Note: the PDK is modified. The flow below ran on IHP SG13G2 with a modified .lib file, in which the cells' delays, pin capacitances and power were randomly rescaled. The results are therefore not those of the original IHP SG13G2. The other PDK files (.lef, .gds, wire RC) are unchanged.

`config.mk`:
```
export PLATFORM = ihp-sg13g2
export DESIGN_NAME = pool_out_writer_flat
export DESIGN_NICKNAME = d
export VERILOG_FILES = /design/src/rtl/pool_out_writer_pkg.sv /design/src/rtl/pool_out_writer_if.sv /design/src/rtl/pool_out_writer_fifo.sv /design/src/rtl/pool_out_writer.sv /design/src/flat_wrapper.sv
export SDC_FILE = /design/constraint.sdc
export NUM_CORES = 1
export LEC_CHECK = 0
export BUFFER_PORTS_ARGS = -buffer_cell sg13g2_buf_4
export CAP_MARGIN = 20
export CORE_AREA = 18 18 177 164
export DETAILED_ROUTE_END_ITERATION = 7
export DIE_AREA = 0 0 195 182
export GPL_ROUTABILITY_DRIVEN = 0
export LIB_FILES = /design/modified/sg13g2_stdcell_typ_1p20V_25C.lib
export SYNTH_ARGS = -nofsm -noshare
export SYNTH_HDL_FRONTEND = slang
export SYNTH_SLANG_ARGS = --single-unit
```
`constraint.sdc`:
```
create_clock -name clk -period 1.4 [get_ports clk]
set_input_delay 0.21 -clock clk [delete_from_list [all_inputs] [get_ports clk]]
set_output_delay 0.21 -clock clk [all_outputs]
set_load 0.02 [all_outputs]
```
`src/rtl/pool_out_writer_pkg.sv`:
```
// Shared types and helpers for the pooled-output writer.
// Holds the writer state encoding, the output-width helper and the default element width.
package pool_pkg;

  typedef enum logic [1:0] {
    ST_IDLE    = 2'd0,
    ST_COLLECT = 2'd1,
    ST_DRAIN   = 2'd2,
    ST_DONE    = 2'd3
  } wr_state_e;

  localparam int DATA_W_DEF = 16;

  // Pooled output side length for a systolic row of sys_width+1 columns.
  function automatic int out_w_f(input int sys_width);
    return (sys_width + 1) / 2;
  endfunction

endpackage

```
`src/rtl/pool_out_writer_if.sv`:
```
// Write port toward the output feature-map memory.
// The writer drives this through the master modport; the memory drives it through the slave modport.
interface pool_out_writer_if
  import pool_pkg::*;
#(
  parameter int addr_w = 8,
  parameter int data_w = DATA_W_DEF
);
  logic              mem_wr_req;
  logic              mem_wr_gnt;
  logic [addr_w-1:0] mem_wr_addr;
  logic [data_w-1:0] mem_wr_data;

  modport master (output mem_wr_req, output mem_wr_addr, output mem_wr_data, input mem_wr_gnt);
  modport slave  (input mem_wr_req, input mem_wr_addr, input mem_wr_data, output mem_wr_gnt);
endinterface

```
`src/rtl/pool_out_writer_fifo.sv`:
```
// Small synchronous FIFO with registered storage and no write-to-read bypass.
// A push into a full FIFO is accepted only when a pop frees a slot in the same cycle.
module pool_sync_fifo #(
  parameter int width = 16,
  parameter int depth = 4
) (
  input  logic                   clk,
  input  logic                   nrst,
  input  logic                   push,
  input  logic                   pop,
  input  logic [width-1:0]       wdata,
  output logic [width-1:0]       rdata,
  output logic                   full,
  output logic                   empty,
  output logic [$clog2(depth):0] count
);
  localparam int PW = $clog2(depth);
  localparam logic [PW:0] FULL_CNT = depth[PW:0];

  logic [width-1:0] mem_q [depth];
  logic [width-1:0] mem_d [depth];
  logic [PW-1:0]    wr_ptr_q, wr_ptr_d, rd_ptr_q, rd_ptr_d;
  logic [PW:0]      cnt_q, cnt_d;
  logic             wr_en_s, rd_en_s;

  assign full  = (cnt_q == FULL_CNT);
  assign empty = (cnt_q == '0);
  assign count = cnt_q;
  assign rdata = mem_q[rd_ptr_q];

  always_comb begin
    rd_en_s  = pop && !empty;
    wr_en_s  = push && (!full || rd_en_s);
    mem_d    = mem_q;
    wr_ptr_d = wr_ptr_q;
    rd_ptr_d = rd_ptr_q;
    if (wr_en_s) begin
      mem_d[wr_ptr_q] = wdata;
      wr_ptr_d        = wr_ptr_q + 1'b1;
    end else begin
      wr_ptr_d = wr_ptr_q;
    end
    if (rd_en_s) begin
      rd_ptr_d = rd_ptr_q + 1'b1;
    end else begin
      rd_ptr_d = rd_ptr_q;
    end
    case ({wr_en_s, rd_en_s})
      2'b10:   cnt_d = cnt_q + 1'b1;
      2'b01:   cnt_d = cnt_q - 1'b1;
      default: cnt_d = cnt_q;
    endcase
  end

  // Storage is cleared on reset so the read port shows zero while idle after reset.
  always_ff @(posedge clk or negedge nrst) begin
    if (!nrst) begin
      for (int i = 0; i < depth; i++) mem_q[i] <= '0;
      wr_ptr_q <= '0;
      rd_ptr_q <= '0;
      cnt_q    <= '0;
    end else begin
      mem_q    <= mem_d;
      wr_ptr_q <= wr_ptr_d;
      rd_ptr_q <= rd_ptr_d;
      cnt_q    <= cnt_d;
    end
  end
endmodule

```
`src/rtl/pool_out_writer.sv`:
```
// Buffers pooled elements and writes them row-major to the output feature map from a latched base.
// Raises frame_done once the frame is finished and the buffer has drained.
module pool_out_writer
  import pool_pkg::*;
#(
  parameter int sys_width  = 27,
  parameter int data_w     = DATA_W_DEF,
  parameter int addr_w     = 8,
  parameter int fifo_depth = 4
) (
  input  logic              clk,
  input  logic              nrst,
  input  logic              start,
  input  logic [addr_w-1:0] base_addr,
  input  logic              pool_done,
  input  logic [data_w-1:0] pool_data,
  input  logic              pooling_finish,
  pool_out_writer_if.master mem,
  output logic              busy,
  output logic              frame_done,
  output logic              overflow,
  output logic              count_err
);
  localparam int OUT_W    = out_w_f(sys_width);
  localparam int EXPECTED = OUT_W * OUT_W;
  localparam int IDX_W    = $clog2(EXPECTED + 1) + 1;
  localparam int CNT_W    = $clog2(fifo_depth) + 1;
  localparam logic [IDX_W-1:0] EXP_IDX = EXPECTED[IDX_W-1:0];

  wr_state_e         state_q, state_d;
  logic [addr_w-1:0] base_q, base_d;
  logic [IDX_W-1:0]  idx_q, idx_d;
  logic              ovf_q, ovf_d, cerr_q, cerr_d, busy_q, busy_d, done_q, done_d;
  logic              push_s, req_s, xfer_s, fifo_full_s, fifo_empty_s;
  logic [CNT_W-1:0]  fifo_cnt_s;
  logic [data_w-1:0] fifo_head_s;

  pool_sync_fifo #(.width(data_w), .depth(fifo_depth)) u_fifo (
    .clk   (clk),
    .nrst  (nrst),
    .push  (push_s),
    .pop   (xfer_s),
    .wdata (pool_data),
    .rdata (fifo_head_s),
    .full  (fifo_full_s),
    .empty (fifo_empty_s),
    .count (fifo_cnt_s)
  );

  assign req_s  = ((state_q == ST_COLLECT) || (state_q == ST_DRAIN)) && (fifo_cnt_s != '0);
  assign xfer_s = req_s && mem.mem_wr_gnt;

  assign mem.mem_wr_req  = req_s;
  assign mem.mem_wr_data = fifo_head_s;
  assign mem.mem_wr_addr = base_q + addr_w'(idx_q);
  assign busy       = busy_q;
  assign frame_done = done_q;
  assign overflow   = ovf_q;
  assign count_err  = cerr_q;

  always_comb begin
    state_d = state_q;
    base_d  = base_q;
    idx_d   = idx_q;
    ovf_d   = ovf_q;
    cerr_d  = cerr_q;
    push_s  = 1'b0;
    case (state_q)
      ST_IDLE: begin
        if (start) begin
          state_d = ST_COLLECT;
          base_d  = base_addr;
          idx_d   = '0;
          ovf_d   = 1'b0;
          cerr_d  = 1'b0;
        end else begin
          state_d = ST_IDLE;
        end
      end
      ST_COLLECT: begin
        push_s = pool_done;
        if (pooling_finish) begin
          state_d = ST_DRAIN;
        end else begin
          state_d = ST_COLLECT;
        end
      end
      // An empty FIFO means no request is up, so the write index is final here.
      ST_DRAIN: begin
        if (fifo_empty_s) begin
          state_d = ST_DONE;
          cerr_d  = (idx_q != EXP_IDX);
        end else begin
          state_d = ST_DRAIN;
        end
      end
      ST_DONE: state_d = ST_IDLE;
      default: state_d = ST_IDLE;
    endcase
    if (push_s && fifo_full_s && !xfer_s) begin
      ovf_d = 1'b1;
    end else begin
      ovf_d = ovf_d;
    end
    if (xfer_s && (idx_q != {IDX_W{1'b1}})) begin
      idx_d = idx_q + 1'b1;
    end else begin
      idx_d = idx_d;
    end
    busy_d = (state_d != ST_IDLE);
    done_d = (state_d == ST_DONE);
  end

  // Writer FSM, address index and status flags.
  always_ff @(posedge clk or negedge nrst) begin
    if (!nrst) begin
      state_q <= ST_IDLE;
      base_q  <= '0;
      idx_q   <= '0;
      ovf_q   <= 1'b0;
      cerr_q  <= 1'b0;
      busy_q  <= 1'b0;
      done_q  <= 1'b0;
    end else begin
      state_q <= state_d;
      base_q  <= base_d;
      idx_q   <= idx_d;
      ovf_q   <= ovf_d;
      cerr_q  <= cerr_d;
      busy_q  <= busy_d;
      done_q  <= done_d;
    end
  end
endmodule
```
`src/flat_wrapper.sv`:
```
// flat-port wrapper written by rule: the top's interface ports become plain ports
module pool_out_writer_flat import pool_pkg::*;
#(
  parameter int sys_width  = 27,
  parameter int data_w     = DATA_W_DEF,
  parameter int addr_w     = 8,
  parameter int fifo_depth = 4
)
  (clk, nrst, start, base_addr, pool_done, pool_data, pooling_finish, busy, frame_done, overflow, count_err, mem_mem_wr_req, mem_mem_wr_addr, mem_mem_wr_data, mem_mem_wr_gnt);
  pool_out_writer_if #(.addr_w(addr_w), .data_w(data_w)) mem_i ();
  input  logic clk;
  input  logic nrst;
  input  logic start;
  input  logic [addr_w-1:0] base_addr;
  input  logic pool_done;
  input  logic [data_w-1:0] pool_data;
  input  logic pooling_finish;
  output logic busy;
  output logic frame_done;
  output logic overflow;
  output logic count_err;
  output wire logic [$bits(mem_i.mem_wr_req)-1:0] mem_mem_wr_req;
  output wire logic [$bits(mem_i.mem_wr_addr)-1:0] mem_mem_wr_addr;
  output wire logic [$bits(mem_i.mem_wr_data)-1:0] mem_mem_wr_data;
  input wire logic [$bits(mem_i.mem_wr_gnt)-1:0] mem_mem_wr_gnt;
  assign mem_mem_wr_req = mem_i.mem_wr_req;
  assign mem_mem_wr_addr = mem_i.mem_wr_addr;
  assign mem_mem_wr_data = mem_i.mem_wr_data;
  assign mem_i.mem_wr_gnt = mem_mem_wr_gnt;
  pool_out_writer #(.sys_width(sys_width), .data_w(data_w), .addr_w(addr_w), .fifo_depth(fifo_depth)) u_core (.clk(clk), .nrst(nrst), .start(start), .base_addr(base_addr), .pool_done(pool_done), .pool_data(pool_data), .pooling_finish(pooling_finish), .mem(mem_i), .busy(busy), .frame_done(frame_done), .overflow(overflow), .count_err(count_err));
endmodule
```
`ihp-sg13g2_excerpts/config.mk`:
```
# Some lines of ihp-sg13g2/config.mk
# A value set with ?= is a default, which the design's own settings replace.
export DONT_USE_CELLS += \
sg13g2_lgcp_1 \
sg13g2_sighold \
sg13g2_slgcp_1 \
sg13g2_dfrbp_2
export IO_PLACER_V ?= Metal2
export IO_PLACER_H ?= Metal3
export MIN_ROUTING_LAYER    ?= Metal2
export MAX_ROUTING_LAYER    ?= Metal5
```
`ihp-sg13g2_excerpts/tech.lef`:
```
# Some lines of ihp-sg13g2/lef/sg13g2_tech.lef
LAYER Metal2
  TYPE ROUTING ;
  DIRECTION VERTICAL ;
  PITCH 0.48 ;
  WIDTH 0.20 ;
END Metal2
LAYER Metal3
  TYPE ROUTING ;
  DIRECTION HORIZONTAL ;
  PITCH 0.42 ;
  WIDTH 0.20 ;
END Metal3
LAYER Metal4
  TYPE ROUTING ;
  DIRECTION VERTICAL ;
  PITCH 0.48 ;
  WIDTH 0.20 ;
END Metal4
LAYER Metal5
  TYPE ROUTING ;
  DIRECTION HORIZONTAL ;
  PITCH 0.42 ;
  WIDTH 0.20 ;
END Metal5
# Some lines of ihp-sg13g2/lef/sg13g2_stdcell.lef
SITE CoreSite
  CLASS CORE ;
  SIZE 0.48 BY 3.78 ;
END CoreSite
```
`ihp-sg13g2_excerpts/setRC.tcl`:
```
# Some lines of ihp-sg13g2/setRC.tcl
# kohm/um and pF/um, for estimates until the routed wires are extracted.
set_layer_rc -layer Metal2 -resistance 2.53519E-03 -capacitance 1.69121E-04
set_layer_rc -layer Metal3 -resistance 1.54329E-03 -capacitance 1.82832E-04
set_layer_rc -layer Metal4 -resistance 6.31424E-04 -capacitance 1.66454E-04
set_layer_rc -layer Metal5 -resistance 6.84051E-04 -capacitance 8.57431E-05
set_wire_rc -signal -resistance 2.07259E-03 -capacitance 1.73072E-04
set_wire_rc -clock -resistance 2.48603E-03 -capacitance 1.44812E-04
```
`ihp-sg13g2_excerpts/modified/cells.lib`:
```
/* Modified .lib (not the original IHP SG13G2 values) */
/* An excerpt, not the whole library; the values are the modified ones that the flow read. It holds,
   for a selection of cell families, the type with the most total area after synthesis of run 1.
   Some cells of the worst setup path after layout of run 1 are included. Delay tables are given for
   some arcs of that path, cut to the rows and columns near its slews and loads. Where several
   tables fit an arc's edges, the slowest sets its delay; tables that set no delay on this path are
   left out. Further tables are examples, with their first few index points only. Other cells,
   attributes and tables are omitted. */
/* /design/modified/sg13g2_stdcell_typ_1p20V_25C.lib (modified) */
library (sg13g2_stdcell_typ_1p20V_25C) {
  delay_model : table_lookup;
  capacitive_load_unit (1,pf);
  leakage_power_unit : "1pW";
  time_unit : "1ns";
  voltage_unit : "1V";
  input_threshold_pct_fall : 50;
  input_threshold_pct_rise : 50;
  nom_voltage : 1.2;
  output_threshold_pct_fall : 50;
  output_threshold_pct_rise : 50;
  slew_lower_threshold_pct_fall : 20;
  slew_lower_threshold_pct_rise : 20;
  slew_upper_threshold_pct_fall : 80;
  slew_upper_threshold_pct_rise : 80;
  power_lut_template (POWER_7x7ds1) {
    variable_1 : input_transition_time;
    variable_2 : total_output_net_capacitance;
  }
  lu_table_template (TIMING_DELAY_7x7ds1) {
    variable_1 : input_net_transition;
    variable_2 : total_output_net_capacitance;
  }
  power_lut_template (passive_POWER_7x1ds1) {
    variable_1 : input_transition_time;
  }
  cell (sg13g2_a21oi_1) {
    area : 9.072;
    cell_leakage_power : 165.992;
    pin (Y) {
      direction : "output";
      function : "!((A1*A2)+B1)";
      max_capacitance : 0.3;
      timing () {
        related_pin : "B1";
        timing_sense : negative_unate;
        timing_type : combinational;
        when : "(A1 * !A2)";
        cell_rise (TIMING_DELAY_7x7ds1) {
          index_1 ("0.0186, 0.0966");
          index_2 ("0.001, 0.0234");
          values ( \
            "0.0384991, 0.154757", \
            "0.0621826, 0.185414" \
          );
        }
      }
    }
    pin (A1) {
      direction : "input";
      capacitance : 0.00250155;
      rise_capacitance : 0.00247831;
      fall_capacitance : 0.00252479;
    }
    pin (A2) {
      direction : "input";
      capacitance : 0.00253108;
      rise_capacitance : 0.00256953;
      fall_capacitance : 0.00249262;
    }
    pin (B1) {
      direction : "input";
      capacitance : 0.00238898;
      rise_capacitance : 0.0024475;
      fall_capacitance : 0.00233047;
    }
  }
  cell (sg13g2_and2_1) {
    area : 9.072;
    cell_leakage_power : 174.765;
    pin (X) {
      direction : "output";
      function : "(A*B)";
      max_capacitance : 0.3;
      timing () {
        related_pin : "A";
        timing_sense : positive_unate;
        timing_type : combinational;
        cell_rise (TIMING_DELAY_7x7ds1) {
          index_1 ("0.0186, 0.0966");
          index_2 ("0.001, 0.0234");
          values ( \
            "0.0444193, 0.0905049", \
            "0.0659864, 0.112724" \
          );
        }
      }
    }
    pin (A) {
      direction : "input";
      capacitance : 0.0020849;
      rise_capacitance : 0.00208638;
      fall_capacitance : 0.00208341;
    }
    pin (B) {
      direction : "input";
      capacitance : 0.00207962;
      rise_capacitance : 0.00212339;
      fall_capacitance : 0.00203585;
    }
  }
  cell (sg13g2_buf_8) {
    area : 23.5872;
    cell_leakage_power : 1115.23;
    pin (X) {
      direction : "output";
      function : "A";
      max_capacitance : 2.4;
      timing () {
        related_pin : "A";
        timing_sense : positive_unate;
        timing_type : combinational;
        cell_rise (TIMING_DELAY_7x7ds1) {
          index_1 ("0.0966, 0.174");
          index_2 ("0.001, 0.1872");
          values ( \
            "0.0880578, 0.157633", \
            "0.111179, 0.182601" \
          );
        }
      }
    }
    pin (A) {
      direction : "input";
      capacitance : 0.00822315;
      rise_capacitance : 0.0083605;
      fall_capacitance : 0.00808581;
    }
  }
  cell (sg13g2_dfrbpq_1) {
    area : 48.9888;
    cell_leakage_power : 592.199;
    pin (Q) {
      direction : "output";
      function : "IQ";
      max_capacitance : 0.3;
      timing () {
        related_pin : "CLK";
        timing_sense : non_unate;
        timing_type : rising_edge;
        cell_rise (TIMING_DELAY_7x7ds1) {
          index_1 ("0.0186, 0.0966");
          index_2 ("0.001, 0.0234, 0.039");
          values ( \
            "0.143807, 0.203832, 0.243682", \
            "0.178372, 0.238926, 0.278883" \
          );
        }
      }
    }
    pin (CLK) {
      direction : "input";
      capacitance : 0.00229883;
      rise_capacitance : 0.00246456;
      fall_capacitance : 0.00210549;
      internal_power () {
        rise_power (passive_POWER_7x1ds1) {
          index_1 ("0.0186, 0.0966, 0.174");
          values ( \
            "0.0110468, 0.0106605, 0.0106869" \
          );
        }
      }
    }
    pin (D) {
      direction : "input";
      capacitance : 0.00117828;
      rise_capacitance : 0.00116991;
      fall_capacitance : 0.00118667;
    }
    pin (RESET_B) {
      direction : "input";
      capacitance : 0.00422193;
      rise_capacitance : 0.00423017;
      fall_capacitance : 0.00421506;
    }
    ff (IQ,IQN) {
      clear : "RESET_B'";
      clocked_on : "CLK";
      next_state : "D";
    }
  }
  cell (sg13g2_inv_1) {
    area : 5.4432;
    cell_leakage_power : 57.9629;
    pin (Y) {
      direction : "output";
      function : "!(A)";
      max_capacitance : 0.3;
      timing () {
        related_pin : "A";
        timing_sense : negative_unate;
        timing_type : combinational;
        cell_rise (TIMING_DELAY_7x7ds1) {
          index_1 ("0.0186, 0.0966, 0.174");
          index_2 ("0.001, 0.0234");
          values ( \
            "0.0121332, 0.0500892", \
            "0.0235017, 0.0751536", \
            "0.029181, 0.0950077" \
          );
        }
      }
    }
    pin (A) {
      direction : "input";
      capacitance : 0.00217926;
      rise_capacitance : 0.00221859;
      fall_capacitance : 0.00213994;
    }
  }
  cell (sg13g2_mux2_1) {
    area : 18.144;
    cell_leakage_power : 253.729;
    pin (X) {
      direction : "output";
      function : "(!S*A0)+(S*A1)";
      max_capacitance : 0.3;
      timing () {
        related_pin : "A0";
        timing_sense : positive_unate;
        timing_type : combinational;
        cell_rise (TIMING_DELAY_7x7ds1) {
          index_1 ("0.0186, 0.0966, 0.174");
          index_2 ("0.001, 0.0234, 0.039");
          values ( \
            "0.0715415, 0.135491, 0.175688", \
            "0.103701, 0.167952, 0.208236", \
            "0.125585, 0.190644, 0.231058" \
          );
        }
      }
      internal_power () {
        related_pin : "S";
        rise_power (POWER_7x7ds1) {
          index_1 ("0.0186, 0.0966");
          index_2 ("0.001, 0.0234, 0.039");
          values ( \
            "0.0084414, 0.00879535, 0.00882093", \
            "0.00835645, 0.00869246, 0.00874677" \
          );
        }
      }
    }
    pin (A0) {
      direction : "input";
      capacitance : 0.0020298;
      rise_capacitance : 0.0020608;
      fall_capacitance : 0.0019988;
    }
    pin (A1) {
      direction : "input";
      capacitance : 0.00210577;
      rise_capacitance : 0.00213664;
      fall_capacitance : 0.00207489;
    }
    pin (S) {
      direction : "input";
      capacitance : 0.00368673;
      rise_capacitance : 0.00372051;
      fall_capacitance : 0.00365294;
    }
  }
  cell (sg13g2_nand2_1) {
    area : 7.2576;
    cell_leakage_power : 106.432;
    pin (Y) {
      direction : "output";
      function : "!(A*B)";
      max_capacitance : 0.3;
    }
    pin (A) {
      direction : "input";
      capacitance : 0.0024819;
      rise_capacitance : 0.00251777;
      fall_capacitance : 0.00244603;
    }
    pin (B) {
      direction : "input";
      capacitance : 0.00256118;
      rise_capacitance : 0.00266259;
      fall_capacitance : 0.00245977;
    }
  }
  cell (sg13g2_nand4_1) {
    area : 10.8864;
    pin (Y) {
      direction : "output";
      function : "!(A*B*C*D)";
      max_capacitance : 0.3;
      timing () {
        related_pin : "D";
        timing_sense : negative_unate;
        timing_type : combinational;
        cell_fall (TIMING_DELAY_7x7ds1) {
          index_1 ("0.0186, 0.0966");
          index_2 ("0.001, 0.0234");
          values ( \
            "0.0713424, 0.224365", \
            "0.0935628, 0.249387" \
          );
        }
      }
    }
    pin (A) {
      direction : "input";
      capacitance : 0.00246909;
      rise_capacitance : 0.00249612;
      fall_capacitance : 0.00244204;
    }
    pin (B) {
      direction : "input";
      capacitance : 0.00258889;
      rise_capacitance : 0.002672;
      fall_capacitance : 0.00250577;
    }
    pin (C) {
      direction : "input";
      capacitance : 0.002605;
      rise_capacitance : 0.00269904;
      fall_capacitance : 0.00251096;
    }
    pin (D) {
      direction : "input";
      capacitance : 0.00257943;
      rise_capacitance : 0.00268429;
      fall_capacitance : 0.00247458;
    }
  }
  cell (sg13g2_nor2_1) {
    area : 7.2576;
    cell_leakage_power : 149.262;
    pin (Y) {
      direction : "output";
      function : "!(A+B)";
      max_capacitance : 0.3;
    }
    pin (A) {
      direction : "input";
      capacitance : 0.00279743;
      rise_capacitance : 0.00277121;
      fall_capacitance : 0.00282365;
    }
    pin (B) {
      direction : "input";
      capacitance : 0.00268554;
      rise_capacitance : 0.00275335;
      fall_capacitance : 0.00261771;
    }
  }
  cell (sg13g2_nor4_1) {
    area : 10.8864;
    pin (Y) {
      direction : "output";
      function : "!(A+B+C+D)";
      max_capacitance : 0.3;
      timing () {
        related_pin : "D";
        timing_sense : negative_unate;
        timing_type : combinational;
        cell_rise (TIMING_DELAY_7x7ds1) {
          index_1 ("0.0186, 0.0966, 0.174");
          index_2 ("0.001, 0.0234");
          values ( \
            "0.0427694, 0.20441", \
            "0.0574442, 0.219696", \
            "0.0688422, 0.235957" \
          );
        }
      }
    }
    pin (A) {
      direction : "input";
      capacitance : 0.00274781;
      rise_capacitance : 0.00271621;
      fall_capacitance : 0.0027794;
    }
    pin (B) {
      direction : "input";
      capacitance : 0.00276276;
      rise_capacitance : 0.00275436;
      fall_capacitance : 0.00277115;
    }
    pin (C) {
      direction : "input";
      capacitance : 0.00273454;
      rise_capacitance : 0.00274728;
      fall_capacitance : 0.0027218;
    }
    pin (D) {
      direction : "input";
      capacitance : 0.00260598;
      rise_capacitance : 0.0026905;
      fall_capacitance : 0.00252147;
    }
  }
  cell (sg13g2_o21ai_1) {
    area : 9.072;
    cell_leakage_power : 210.222;
    pin (Y) {
      direction : "output";
      function : "!((A1+A2)*B1)";
      max_capacitance : 0.3;
      timing () {
        related_pin : "A1";
        timing_sense : negative_unate;
        timing_type : combinational;
        cell_rise (TIMING_DELAY_7x7ds1) {
          index_1 ("0.0186, 0.0966");
          index_2 ("0.001, 0.0234, 0.039");
          values ( \
            "0.046789, 0.156539, 0.231689", \
            "0.0667438, 0.179222, 0.25457" \
          );
        }
      }
    }
    pin (A1) {
      direction : "input";
      capacitance : 0.00350641;
      rise_capacitance : 0.00360275;
      fall_capacitance : 0.00341008;
    }
    pin (A2) {
      direction : "input";
      capacitance : 0.00347422;
      rise_capacitance : 0.00366864;
      fall_capacitance : 0.00327981;
    }
    pin (B1) {
      direction : "input";
      capacitance : 0.00333802;
      rise_capacitance : 0.0034316;
      fall_capacitance : 0.00324443;
    }
  }
  cell (sg13g2_or4_1) {
    area : 14.5152;
    cell_leakage_power : 130.314;
    pin (X) {
      direction : "output";
      function : "(A+B+C+D)";
      max_capacitance : 0.3;
      timing () {
        related_pin : "A";
        timing_sense : positive_unate;
        timing_type : combinational;
        cell_rise (TIMING_DELAY_7x7ds1) {
          index_1 ("0.0186, 0.0966, 0.174");
          index_2 ("0.001, 0.0234, 0.039");
          values ( \
            "0.0412055, 0.0836865, 0.110639", \
            "0.0674843, 0.109872, 0.136834", \
            "0.0856434, 0.128784, 0.155648" \
          );
        }
      }
    }
    pin (A) {
      direction : "input";
      capacitance : 0.00222555;
      rise_capacitance : 0.00223688;
      fall_capacitance : 0.00221422;
    }
    pin (B) {
      direction : "input";
      capacitance : 0.00214755;
      rise_capacitance : 0.00217774;
      fall_capacitance : 0.00211737;
    }
    pin (C) {
      direction : "input";
      capacitance : 0.00211938;
      rise_capacitance : 0.00216322;
      fall_capacitance : 0.00207554;
    }
    pin (D) {
      direction : "input";
      capacitance : 0.00204877;
      rise_capacitance : 0.00213845;
      fall_capacitance : 0.00195909;
    }
  }
  cell (sg13g2_xnor2_1) {
    area : 14.5152;
    cell_leakage_power : 262.935;
    pin (Y) {
      direction : "output";
      function : "!(A^B)";
      max_capacitance : 0.3;
      internal_power () {
        related_pin : "B";
        rise_power (POWER_7x7ds1) {
          index_1 ("0.0186, 0.0966");
          index_2 ("0.001, 0.0234");
          values ( \
            "0.0105002, 0.0104565", \
            "0.0100551, 0.0102632" \
          );
        }
      }
    }
    pin (A) {
      direction : "input";
      capacitance : 0.00466609;
      rise_capacitance : 0.00469363;
      fall_capacitance : 0.00463854;
    }
    pin (B) {
      direction : "input";
      capacitance : 0.0042233;
      rise_capacitance : 0.00424098;
      fall_capacitance : 0.00420562;
    }
  }
  cell (sg13g2_xor2_1) {
    area : 14.5152;
    pin (X) {
      direction : "output";
      function : "(A^B)";
      max_capacitance : 0.3;
      timing () {
        related_pin : "B";
        timing_sense : positive_unate;
        timing_type : combinational;
        when : "!A";
        cell_rise (TIMING_DELAY_7x7ds1) {
          index_1 ("0.0186, 0.0966, 0.174");
          index_2 ("0.001, 0.0234");
          values ( \
            "0.0703673, 0.191146", \
            "0.0998054, 0.222626", \
            "0.11982, 0.242712" \
          );
        }
      }
    }
    pin (A) {
      direction : "input";
      capacitance : 0.00476857;
      rise_capacitance : 0.00482533;
      fall_capacitance : 0.00471181;
    }
    pin (B) {
      direction : "input";
      capacitance : 0.00426256;
      rise_capacitance : 0.00432992;
      fall_capacitance : 0.00419519;
    }
  }
}
```
# results with the modified .lib
==> Cells and area after synthesis of run 1, for the excerpt's cell types <==
{ "synth_cell_usage": {"columns": ["cell", "n", "area_um2"], "rows": [
  ["dfrbpq_1", 94, 4604.9],
  ["mux2_1", 69, 1251.9],
  ["xnor2_1", 15, 217.7],
  ["o21ai_1", 17, 154.2],
  ["buf_8", 6, 141.5],
  ["nand2_1", 19, 137.9],
  ["a21oi_1", 13, 117.9],
  ["xor2_1", 8, 116.1],
  ["and2_1", 10, 90.7],
  ["nor2_1", 11, 79.8],
  ["nor4_1", 4, 43.5],
  ["inv_1", 6, 32.7],
  ["nand4_1", 3, 32.7],
  ["or4_1", 2, 29.0],
  ["other types (20)", 86, 1382.5],
  ["all cells", 363, 8433.3]
]} }

==> Slew, load and delay along the final worst setup path of run 1 <==
With extracted wires. A load is pins plus wire; the timer also models wire resistance, so a delay can differ from the table's value at that load.
{ "layout_launch": {"path_kind": "register -> output", "launch_clk_at_ns": 0.2655} }
{ "layout_arcs": {"columns": ["cell", "pins", "edge_in_out", "input_wire_delay_ns", "input_slew_ns", "fanout", "load_cap_pF", "cell_delay_ns"], "rows": [
  ["dfrbpq_1", "CLK->Q", "rise->rise", 0.0000, 0.0257, 5, 0.0228, 0.2053],
  ["xor2_1", "B->X", "rise->rise", 0.0004, 0.0913, 1, 0.0110, 0.1524],
  ["buf_8", "A->X", "rise->rise", 0.0001, 0.1086, 7, 0.0307, 0.1025],
  ["nor3_1", "C->Y", "rise->fall", 0.0008, 0.0300, 1, 0.0035, 0.0199],
  ["a21oi_1", "B1->Y", "fall->rise", 0.0000, 0.0258, 1, 0.0033, 0.0527],
  ["nand4_1", "D->Y", "rise->fall", 0.0000, 0.0474, 1, 0.0042, 0.1015],
  ["nor4_1", "D->Y", "fall->rise", 0.0000, 0.0741, 1, 0.0076, 0.1013],
  ["buf_4", "A->X", "rise->rise", 0.0001, 0.1113, 1, 0.0224, 0.1277]
]} }
{ "layout_capture": {"arrival_time_ns": 1.1305, "t_required_ns": 1.1900, "setup_slack_ns": 0.0595} }

# results with the modified .lib
==> flow_metrics.env, run 1 <==
export IMPL_status="finished, violations left"
export IMPL_violations="fanout limit"
export IMPL_die_w_um=195
export IMPL_yosys_top_cells_area="dfrbpq_1 (55%), mux2_1 (15%), mux4_1 (7.2%), xnor2_1 (2.6%), o21ai_1 (1.8%)"
export IMPL_metal2Wirelength_um=7052
export IMPL_area_growth_pct=19.82
export IMPL_grtUsageTotal=0.05535
export IMPL_cts_tree="done"
export IMPL_finalWirelength_um=14150
export IMPL_route_metal3_wl_um=6954
export IMPL_ant_nets=0
export IMPL_overflow=0
export IMPL_initial_utilization=0.3707
export IMPL_grt_pass1_vias=3228
export IMPL_synth_nets=393
export IMPL_drive_gt1_frac=0.2193
export IMPL_port_buffers=58
export IMPL_rows=38
export IMPL_wl_per_cell_um=31.03
export IMPL_worst_slew_pin_slew_ns=0.2311
export IMPL_fin_crit_sh=0.9575
export IMPL_netlist_instances=363
export IMPL_fp_dieH_um=182
export IMPL_cts_sinks=94
export IMPL_drt_iter0_drc=163
export IMPL_numCtsBuffers=17
export IMPL_clockRootBuffer="buf_8"
export IMPL_ys_types=34
export IMPL_critPathBufInv=2
export IMPL_endpoint_kind="output port"
export IMPL_cap_violations=0
export IMPL_crit_path_top_delay_cell="dfrbpq_1"
export IMPL_nNetsFinal=486
export IMPL_crit_type="reg2out"
export IMPL_cts_max_level=4
export IMPL_setup_tns_final_ns=0
export IMPL_finalSetupViolCount=0
export IMPL_grt_max_degree=17
export IMPL_ios=59
export IMPL_p_leak_nw=1459
export IMPL_yosysTopAreaCell="dfrbpq_1"
export IMPL_firstDrtPassIters=4
export IMPL_grt_pass1_wl_um=22360
export IMPL_layout_commonest_cell="dfrbpq_1"
export IMPL_die_area_um2=35490
export IMPL_clock_latency_ns=0.27
export IMPL_power_mw=12.79
export IMPL_n_tap_cell=0
export IMPL_holdWs_ns=0.09030
export IMPL_crit_family="buffers and inverters"
export IMPL_cp_arrival_ns=1.13
export IMPL_diodes=0
export IMPL_dpl_hpwl_um=10700
export IMPL_drcViolationCount=0
export IMPL_cp_start_kind="flip-flop"
export IMPL_max_stage_delay_ns=0.21
export IMPL_hold_viol=0
export IMPL_synth_seq_cells=94
export IMPL_mostFrequentLayoutCells="dfrbpq_1 (88), mux2_1 (69), buf_4 (60)"
export IMPL_ys_warn_count=1
export IMPL_slew_limit_headroom=0.9078
export IMPL_core_um2=22750
export IMPL_worstPathCellList="xor2_1, buf_8, nor3_1, a21oi_1, nand4_1, nor4_1, buf_4"
export IMPL_vdd_drop_max_v=0.008145
export IMPL_ys_seq_area_frac=0.5460
export IMPL_cts_path_max_buffers=2
export IMPL_seq_area_um2=4616
export IMPL_nFillCells=1277
export IMPL_drv_slew=0
export IMPL_avgSynthCellArea_um2=23.23
export IMPL_multi_input_area_um2=3476
export IMPL_fin_worst_skew_ns=0.01204
export IMPL_clk_pin_slew_ns=0.03
export IMPL_final_min_clock_period_ns=1.341
export IMPL_cp_max_fo=7
export IMPL_viasPerCell=6.577
export IMPL_max_clock_freq_mhz=746.0
export IMPL_power_per_cell_area_nw_per_um2=1266
export IMPL_worstPathRequired_ns=1.19
export IMPL_synth_top_area_share=0.5460
export IMPL_synth_cell_area_um2=8433
export IMPL_wl_metal4_um=141
export IMPL_drv_fanout=1
export IMPL_min_path_type="in2reg"
export IMPL_antenna_found_initial=0
export IMPL_num_vias=2999
-- kinds of logic after synthesis --
family | Yosys count | share of synthesized area
AO/OA/AOI/OAI | 39 | 0.04604
XOR/XNOR | 23 | 0.03959
buffers and inverters | 34 | 0.04281
flip-flops | 94 | 0.5460
multiplexers | 91 | 0.2349
AND/OR/NAND/NOR | 82 | 0.09058
-- registers in the layout, indices dropped and copies added, names as in the netlist --
signal / flops
u_core.u_fifo.mem_q: 64
u_core.count_err: 1
u_core.idx_q: 9
u_core.overflow: 1
u_core.base_q: 8
u_core.busy: 1
u_core.u_fifo.wr_ptr_q: 2
u_core.frame_done: 1
u_core.u_fifo.count: 3
u_core.state_q: 2
u_core.u_fifo.rd_ptr_q: 2
-- synth_stat cells, drive strengths merged --
cell type	count
nor3	7
a221oi	1
xor2	8
mux4	16
and2	10
a22oi	1
o21ai	17
a21oi	14
nor2	11
nand4	3
nand3	8
mux2	75
dfrbpq	94
a21o	6
xnor2	15
or4	2
buf	28
nand2b	3
nor2b	2
and3	7
nand3b	2
or2	1
nor4	4
inv	6
and4	1
nand2	20
or3	1
-- path summary, 6_finish.rpt --
path / to / startpoint / slack (ns) / cells after the start
worst min register to register: u_core.count_err$_DFFE_PN0P_ / u_core.count_err$_DFFE_PN0P_ / 0.27 / 2
worst max register to register: u_core.u_fifo.mem_q[35]$_DFFE_PN0P_ / u_core.state_q[0]$_DFF_PN0_ / 0.19 / 6
min in group asynchronous: u_core.overflow$_DFFE_PN0P_ / nrst / 0.30 / 2
worst max-delay path: mem_mem_wr_addr[7] / u_core.idx_q[7]$_DFFE_PN0P_ / 0.06 / 7
max in group asynchronous: u_core.idx_q[2]$_DFFE_PN0P_ / nrst / 0.83 / 3
worst min-delay path: u_core.state_q[1]$_DFF_PN0_ / pooling_finish / 0.09 / 3
-- power by group --
| group | internal (mW) | switching (mW) | total [mW] |
|---|---|---|---|
| Sequential | 5.29 | 0.450 | 5.74 |
| Clock | 2.18 | 0.736 | 2.92 |
| Combinational | 2.57 | 1.56 | 4.13 |
-- metal layers --
metal / share of wire / global-route usage / up-vias
Metal1: - / - / 1574
Metal3: 0.49 / 0.09452 / 27
Metal2: 0.50 / 0.1309 / 1398
Metal5: 0 / 0 / -
Metal4: 0.010 / 0 / 0
-- repair_timing --
action	4_1_cts	5_1_grt
resized for setup	1	9
cloned	0	0
setup buffers	1	4
hold buffers	0	0
pin swaps	1	1
setup endpoints to repair	1	4
-- worst min-delay path, stage by stage --
cell and delay, ns:
buf_4 0.05, nand2_1 0.03, o21ai_1 0.03
-- final cells by class --
class / instances / area share
Sequential cell: 94 / 0.4568
Multi-Input combinational cell: 235 / 0.3440
Clock buffer: 19 / 0.07596
Inverter: 6 / 0.003232
Timing Repair Buffer: 102 / 0.1199
-- stage by stage --
step / instances / setup slack [ns] / util / cell area (um2)
after floorplan: 363 / 0.3289 / - / 8433
after global routing: 456 / -0.01220 / 0.4441 / 10100
after CTS: 452 / 0.006234 / 0.4407 / 10030
after detailed placement: 432 / 0.2107 / 0.4064 / 9246
final: 456 / 0.05949 / 0.4441 / 10100
after global placement: 432 / 0.2420 / 0.4064 / 9246
No activity file was read; power rests on OpenSTA's default activity.
==> run 2: changes to the inputs <==
- GPL_TIMING_DRIVEN: not set -> 0
# results with the modified .lib
==> run 2 against run 1 <==
The flow still finishes with violations (fanout limit). Worst setup slack worse by 0.035 ns. First-iteration DRC count is 6.1% higher. Sequential cell count stayed put. Clock skew is 0.0055 ns lower. Maximum frequency is 2.6% lower. Sequential share of layout area is 2.3 points lower. Critical path depth is 1 higher. Clock-buffer cell count stayed put. Global-route usage is 0.27 points higher.
==> flow_metrics.env, run 2 (synthesized netlist as in run 1, its figures left out) <==
export IMPL_status="finished, violations left"
export IMPL_violations="fanout limit"
export IMPL_cap_violations=0
export IMPL_cp_arrival_ns=1.17
export IMPL_setup_tns_final_ns=0
export IMPL_p_leak_nw=1421
export IMPL_max_clock_freq_mhz=726.9
export IMPL_finalWirelength_um=14900
export IMPL_timing_rr_start="u_core.state_q[0]$_DFF_PN0_"
export IMPL_min_path_type="in2reg"
export IMPL_cts_sinks=94
export IMPL_viasPerCell=6.297
export IMPL_cp_start_kind="flip-flop"
export IMPL_worstPathRequired_ns=1.19
export IMPL_drive_gt1_frac=0.2586
export IMPL_ios=59
export IMPL_design_area_um2=10630
export IMPL_rr_endpoint="u_core.idx_q[7]$_DFFE_PN0P_"
export IMPL_overflow=0
export IMPL_nFillCells=1242
export IMPL_cts_path_max_buffers=2
export IMPL_drv_fanout=1
export IMPL_wl_per_cell_um=30.10
export IMPL_vdd_drop_max_v=0.02030
export IMPL_clockRootBuffer="buf_8"
export IMPL_power_per_cell_area_nw_per_um2=1247
export IMPL_final_min_clock_period_ns=1.376
export IMPL_ant_nets=0
export IMPL_area_growth_pct=26.10
export IMPL_grt_pass1_vias=3467
export IMPL_largest_reg_flops=64
export IMPL_grtUsageTotal=0.05802
export IMPL_slew_limit_headroom=0.9157
export IMPL_drcViolationCount=0
export IMPL_grt_max_degree=17
export IMPL_num_vias=3117
export IMPL_nNetsFinal=525
export IMPL_finalSetupViolCount=0
export IMPL_fin_crit_sh=0.9826
export IMPL_die_w_um=195
export IMPL_r2r_cells=12
export IMPL_cts_max_level=4
export IMPL_rrSetupSlack_ns=0.11
export IMPL_cts_tree="done"
export IMPL_regMostFlops="u_core.u_fifo.mem_q"
export IMPL_layout_commonest_cell="dfrbpq_1"
export IMPL_worstPathCellList="buf_8, a21o_1, a221oi_1, buf_2, nor3_2, o21ai_1, xnor2_1, buf_4"
export IMPL_crit_end="mem_mem_wr_addr[5]"
export IMPL_hold_viol=0
export IMPL_fin_worst_skew_ns=0.006544
export IMPL_fin_util=0.4674
export IMPL_diodes=0
export IMPL_numCtsBuffers=17
export IMPL_dpl_hpwl_um=10790
export IMPL_firstDrtPassIters=4
export IMPL_worstSetupStartpoint="u_core.idx_q[3]$_DFFE_PN0P_"
export IMPL_top_regs="u_core.u_fifo.mem_q (64), u_core.idx_q (9), u_core.base_q (8)"
export IMPL_clk_pin_slew_ns=0.03
export IMPL_die_area_um2=35490
export IMPL_worst_slew_pin_slew_ns=0.2113
export IMPL_clock_latency_ns=0.27
export IMPL_n_tap_cell=0
export IMPL_rsz0062_at_grt="yes"
export IMPL_fp_dieH_um=182
export IMPL_core_um2=22750
export IMPL_holdWs_ns=0.08192
export IMPL_crit_family="buffers and inverters"
export IMPL_antenna_found_initial=0
export IMPL_crit_type="reg2out"
export IMPL_drt_iter0_drc=173
export IMPL_rows=38
export IMPL_critical_path_depth=8
export IMPL_max_stage_delay_ns=0.17
export IMPL_port_buffers=58
export IMPL_endpoint_kind="output port"
export IMPL_drv_slew=0
export IMPL_cp_max_fo=8
export IMPL_mostFrequentLayoutCells="dfrbpq_1 (88), mux2_1 (69), buf_4 (65)"
export IMPL_critPathBufInv=3
export IMPL_initial_utilization=0.3707
export IMPL_place_area_um2=9515
export IMPL_grt_pass1_wl_um=23700
export IMPL_crit_path_top_delay_cell="dfrbpq_2"
-- run 2: final cells by class --
class,count,area (um2),area share
multi-input cells,235,3509,0.3300
clock buffers,19,767.5,0.07217
plain buffers,22,288.5,0.02713
inverters,6,32.66,0.003071
repair buffers,119,1421,0.1336
flip-flops and latches,94,4616,0.4341
-- run 2: per-stage QoR --
step | cells | setup slack, ns | total power, mW
floorplan | 363 | 0.3289 | 8.279
global placement | 421 | 0.1059 | 9.816
detailed placement | 454 | -0.1978 | 10.00
CTS | 474 | -0.003557 | 13.16
global route | 495 | -0.07744 | 13.87
finish | 495 | 0.02435 | 13.26
-- run 2: repair_timing --
| action | in CTS | in global routing |
|---|---|---|
| setup buffers | 5 | 24 |
| gates cloned | 0 | 0 |
| hold buffers | 0 | 0 |
| endpoints found under the setup margin | 29 | 42 |
| gates resized for setup | 31 | 16 |
| pin swaps | 4 | 9 |
-- run 2: power breakdown --
part / internal (mW) / switching (mW) / total [mW]
sequential: 5.29 / 0.395 / 5.68
combinational: 2.92 / 1.72 / 4.64
clock: 2.18 / 0.751 / 2.93
total: 10.4 / 2.87 / 13.3
-- run 2: worst reg2reg max path, stage by stage (launching register included) --
cell and delay (ns):
dfrbpq_1 0.17, buf_8 0.08, xor2_1 0.17, buf_1 0.10
buf_1 0.06, buf_1 0.06, buf_1 0.06, buf_1 0.06
nand3_1 0.07, buf_1 0.13, o21ai_1 0.08, nand2b_1 0.06
mux2_1 0.10
-- run 2: worst min path at each step --
stage                                       from                            to  cells past startpoint
floorplan            u_core.idx_q[8]$_DFFE_PN0P_   u_core.idx_q[8]$_DFFE_PN0P_                      1
global placement    u_core.count_err$_DFFE_PN0P_  u_core.count_err$_DFFE_PN0P_                      2
detailed placement   u_core.overflow$_DFFE_PN0P_   u_core.overflow$_DFFE_PN0P_                      2
CTS                               pooling_finish   u_core.state_q[1]$_DFF_PN0_                      3
global route                      pooling_finish   u_core.state_q[1]$_DFF_PN0_                      3
finish                            pooling_finish   u_core.state_q[1]$_DFF_PN0_                      3
-- run 2: per-layer routing --
metal	global-route usage	up-vias	routed length (um)
Metal1	-	1656	-
Metal2	0.1404	1439	7930
Metal3	0.09663	22	6862
Metal4	0	0	106
Metal5	0	-	0
==> run 3: changes to the inputs <==
- CAP_MARGIN: 20 -> 30
- clock period: 1.4 -> 1.6 ns (I/O delays scaled with it)
# results with the modified .lib
==> run 3 against run 2 <==
The flow still finishes with violations (fanout limit). Clock-buffer cell count unchanged. Largest cell class unchanged. Die area unchanged. Clock power decreased by 12%. Global-route usage about the same. Combinational power decreased by 18%. Total power decreased by 15%. Register-to-register slack improved by 0.07 ns. First-iteration DRC count decreased by 4.6%. Sequential cell count unchanged. Worst setup slack improved by 0.084 ns. Sequential power decreased by 13%.
==> flow_metrics.env, run 3 (synthesized netlist as in run 1, its figures left out) <==
export IMPL_status="finished, violations left"
export IMPL_violations="fanout limit"
export IMPL_rr_endpoint="u_core.u_fifo.mem_q[40]$_DFFE_PN0P_"
export IMPL_grt_pass1_wl_um=23540
export IMPL_worstSetupStartpoint="u_core.idx_q[2]$_DFFE_PN0P_"
export IMPL_firstDrtPassIters=4
export IMPL_drive_gt1_frac=0.2347
export IMPL_largest_reg_flops=64
export IMPL_grt_max_degree=17
export IMPL_design_area_um2=10320
export IMPL_ios=59
export IMPL_r2r_cells=9
export IMPL_drv_fanout=1
export IMPL_cap_violations=0
export IMPL_clk_pin_slew_ns=0.03
export IMPL_vdd_drop_max_v=0.01037
export IMPL_antenna_found_initial=0
export IMPL_finalSetupViolCount=0
export IMPL_drt_iter0_drc=165
export IMPL_max_clock_freq_mhz=670.5
export IMPL_rsz0062_at_grt="yes"
export IMPL_crit_end="mem_mem_wr_addr[7]"
export IMPL_worstPathRequired_ns=1.36
export IMPL_n_tap_cell=0
export IMPL_clock_latency_ns=0.27
export IMPL_fin_crit_sh=0.9321
export IMPL_p_leak_nw=1445
export IMPL_cts_path_max_buffers=2
export IMPL_port_buffers=58
export IMPL_postCtsHoldBufs=0
export IMPL_drv_slew=0
export IMPL_overflow=0
export IMPL_crit_type="reg2out"
export IMPL_numCtsBuffers=17
export IMPL_grt_pass1_vias=3452
export IMPL_cp_max_fo=8
export IMPL_wl_per_cell_um=30.64
export IMPL_top_regs="u_core.u_fifo.mem_q (64), u_core.idx_q (9), u_core.base_q (8)"
export IMPL_finalWirelength_um=14500
export IMPL_initial_utilization=0.3707
export IMPL_drcViolationCount=0
export IMPL_hold_viol=0
export IMPL_cts_sinks=94
export IMPL_endpoint_kind="output port"
export IMPL_final_min_clock_period_ns=1.491
export IMPL_clockRootBuffer="buf_8"
export IMPL_mostFrequentLayoutCells="dfrbpq_1 (94), mux2_1 (69), buf_4 (63)"
export IMPL_diodes=0
export IMPL_regMostFlops="u_core.u_fifo.mem_q"
export IMPL_cp_start_kind="flip-flop"
export IMPL_die_w_um=195
export IMPL_power_per_cell_area_nw_per_um2=1094
export IMPL_worst_slew_pin_slew_ns=0.2269
export IMPL_fp_dieH_um=182
export IMPL_num_vias=3018
export IMPL_layout_commonest_cell="dfrbpq_1"
export IMPL_fin_worst_skew_ns=0.006654
export IMPL_ant_nets=0
export IMPL_slew_limit_headroom=0.9095
export IMPL_timing_rr_start="u_core.state_q[0]$_DFF_PN0_"
export IMPL_core_um2=22750
export IMPL_rrSetupSlack_ns=0.18
export IMPL_viasPerCell=6.381
export IMPL_grtUsageTotal=0.05766
export IMPL_cts_max_level=4
export IMPL_rows=38
export IMPL_place_area_um2=9515
export IMPL_cp_arrival_ns=1.25
export IMPL_min_path_type="in2reg"
export IMPL_area_growth_pct=22.33
export IMPL_dpl_hpwl_um=10790
export IMPL_die_area_um2=35490
export IMPL_cts_tree="done"
export IMPL_power_mw=11.29
export IMPL_nNetsFinal=503
[run 3: changes by cell type in the layout (fill, tap and decap cells not counted), moves of 2 or more]
| cell | previous run | this run |
|---|---|---|
| buf_1 | 54 | 36 |
| dfrbpq_1 | 88 | 94 |
| dfrbpq_2 | 6 | 0 |
| buf_2 | 12 | 16 |
| a21oi_1 | 10 | 13 |
| nor2_1 | 9 | 11 |
| nor2_2 | 2 | 0 |
| buf_4 | 65 | 63 |
| a21oi_2 | 4 | 1 |
| buf_8 | 13 | 7 |
[run 3: through the flow]
stage / cells / util / setup TNS [ns] / hold slack, ns / worst slack (ns)
floorplan: 363 / - / 0 / 0.2494 / 0.4989
global placement: 421 / 0.4077 / 0 / 0.2464 / 0.2759
detailed placement: 454 / 0.4182 / -0.1007 / 0.2426 / -0.02781
CTS: 474 / 0.4528 / 0 / 0.1015 / 0.007855
global route: 473 / 0.4534 / -0.01024 / 0.09027 / -0.01024
finish: 473 / 0.4534 / 0 / 0.1115 / 0.1086
[run 3: worst min path at each step]
stage                                      start                           end  depth (start not counted)
finish                            pooling_finish   u_core.state_q[1]$_DFF_PN0_                          3
detailed placement   u_core.overflow$_DFFE_PN0P_   u_core.overflow$_DFFE_PN0P_                          2
floorplan            u_core.idx_q[8]$_DFFE_PN0P_   u_core.idx_q[8]$_DFFE_PN0P_                          1
global route                      pooling_finish   u_core.state_q[1]$_DFF_PN0_                          3
global placement    u_core.count_err$_DFFE_PN0P_  u_core.count_err$_DFFE_PN0P_                          2
CTS                               pooling_finish   u_core.state_q[1]$_DFF_PN0_                          3
[run 3: critical path: stages (launching register included)]
cell and delay, ns:
dfrbpq_1 0.15, buf_2 0.07, buf_2 0.10, a21o_1 0.10
a221oi_1 0.11, buf_2 0.11, or2_1 0.05, a21oi_1 0.03
nor4_1 0.13, buf_4 0.13
[run 3: per-layer routing]
metal   global-route usage  wire [um]  vias to the layer above
Metal5                   0          0                        -
Metal2              0.1394       7591                     1383
Metal1                   -          -                     1612
Metal4                   0        144                        0
Metal3             0.09615       6759                       23
[run 3: timing repair]
item	CTS	global route
gates resized for setup	4	8
cloned	0	0
pin swaps	1	3
endpoints found under the setup margin	9	12
setup buffers	1	0
[run 3: layout make-up]
| class | instances | area [um2] |
|---|---|---|
| plain buffers | 27 | 323.0 |
| repair buffers | 92 | 1121 |
| inverters | 6 | 32.66 |
| fillers | 1265 | 12440 |
| flip-flops and latches | 94 | 4605 |
| multi-input cells | 235 | 3467 |
| clock buffers | 19 | 767.5 |
[run 3: where the power goes]
group | switching, mW | total, mW | internal (mW)
sequential | 0.316 | 4.93 | 4.62
clock | 0.656 | 2.57 | 1.91
combinational | 1.45 | 3.79 | 2.33
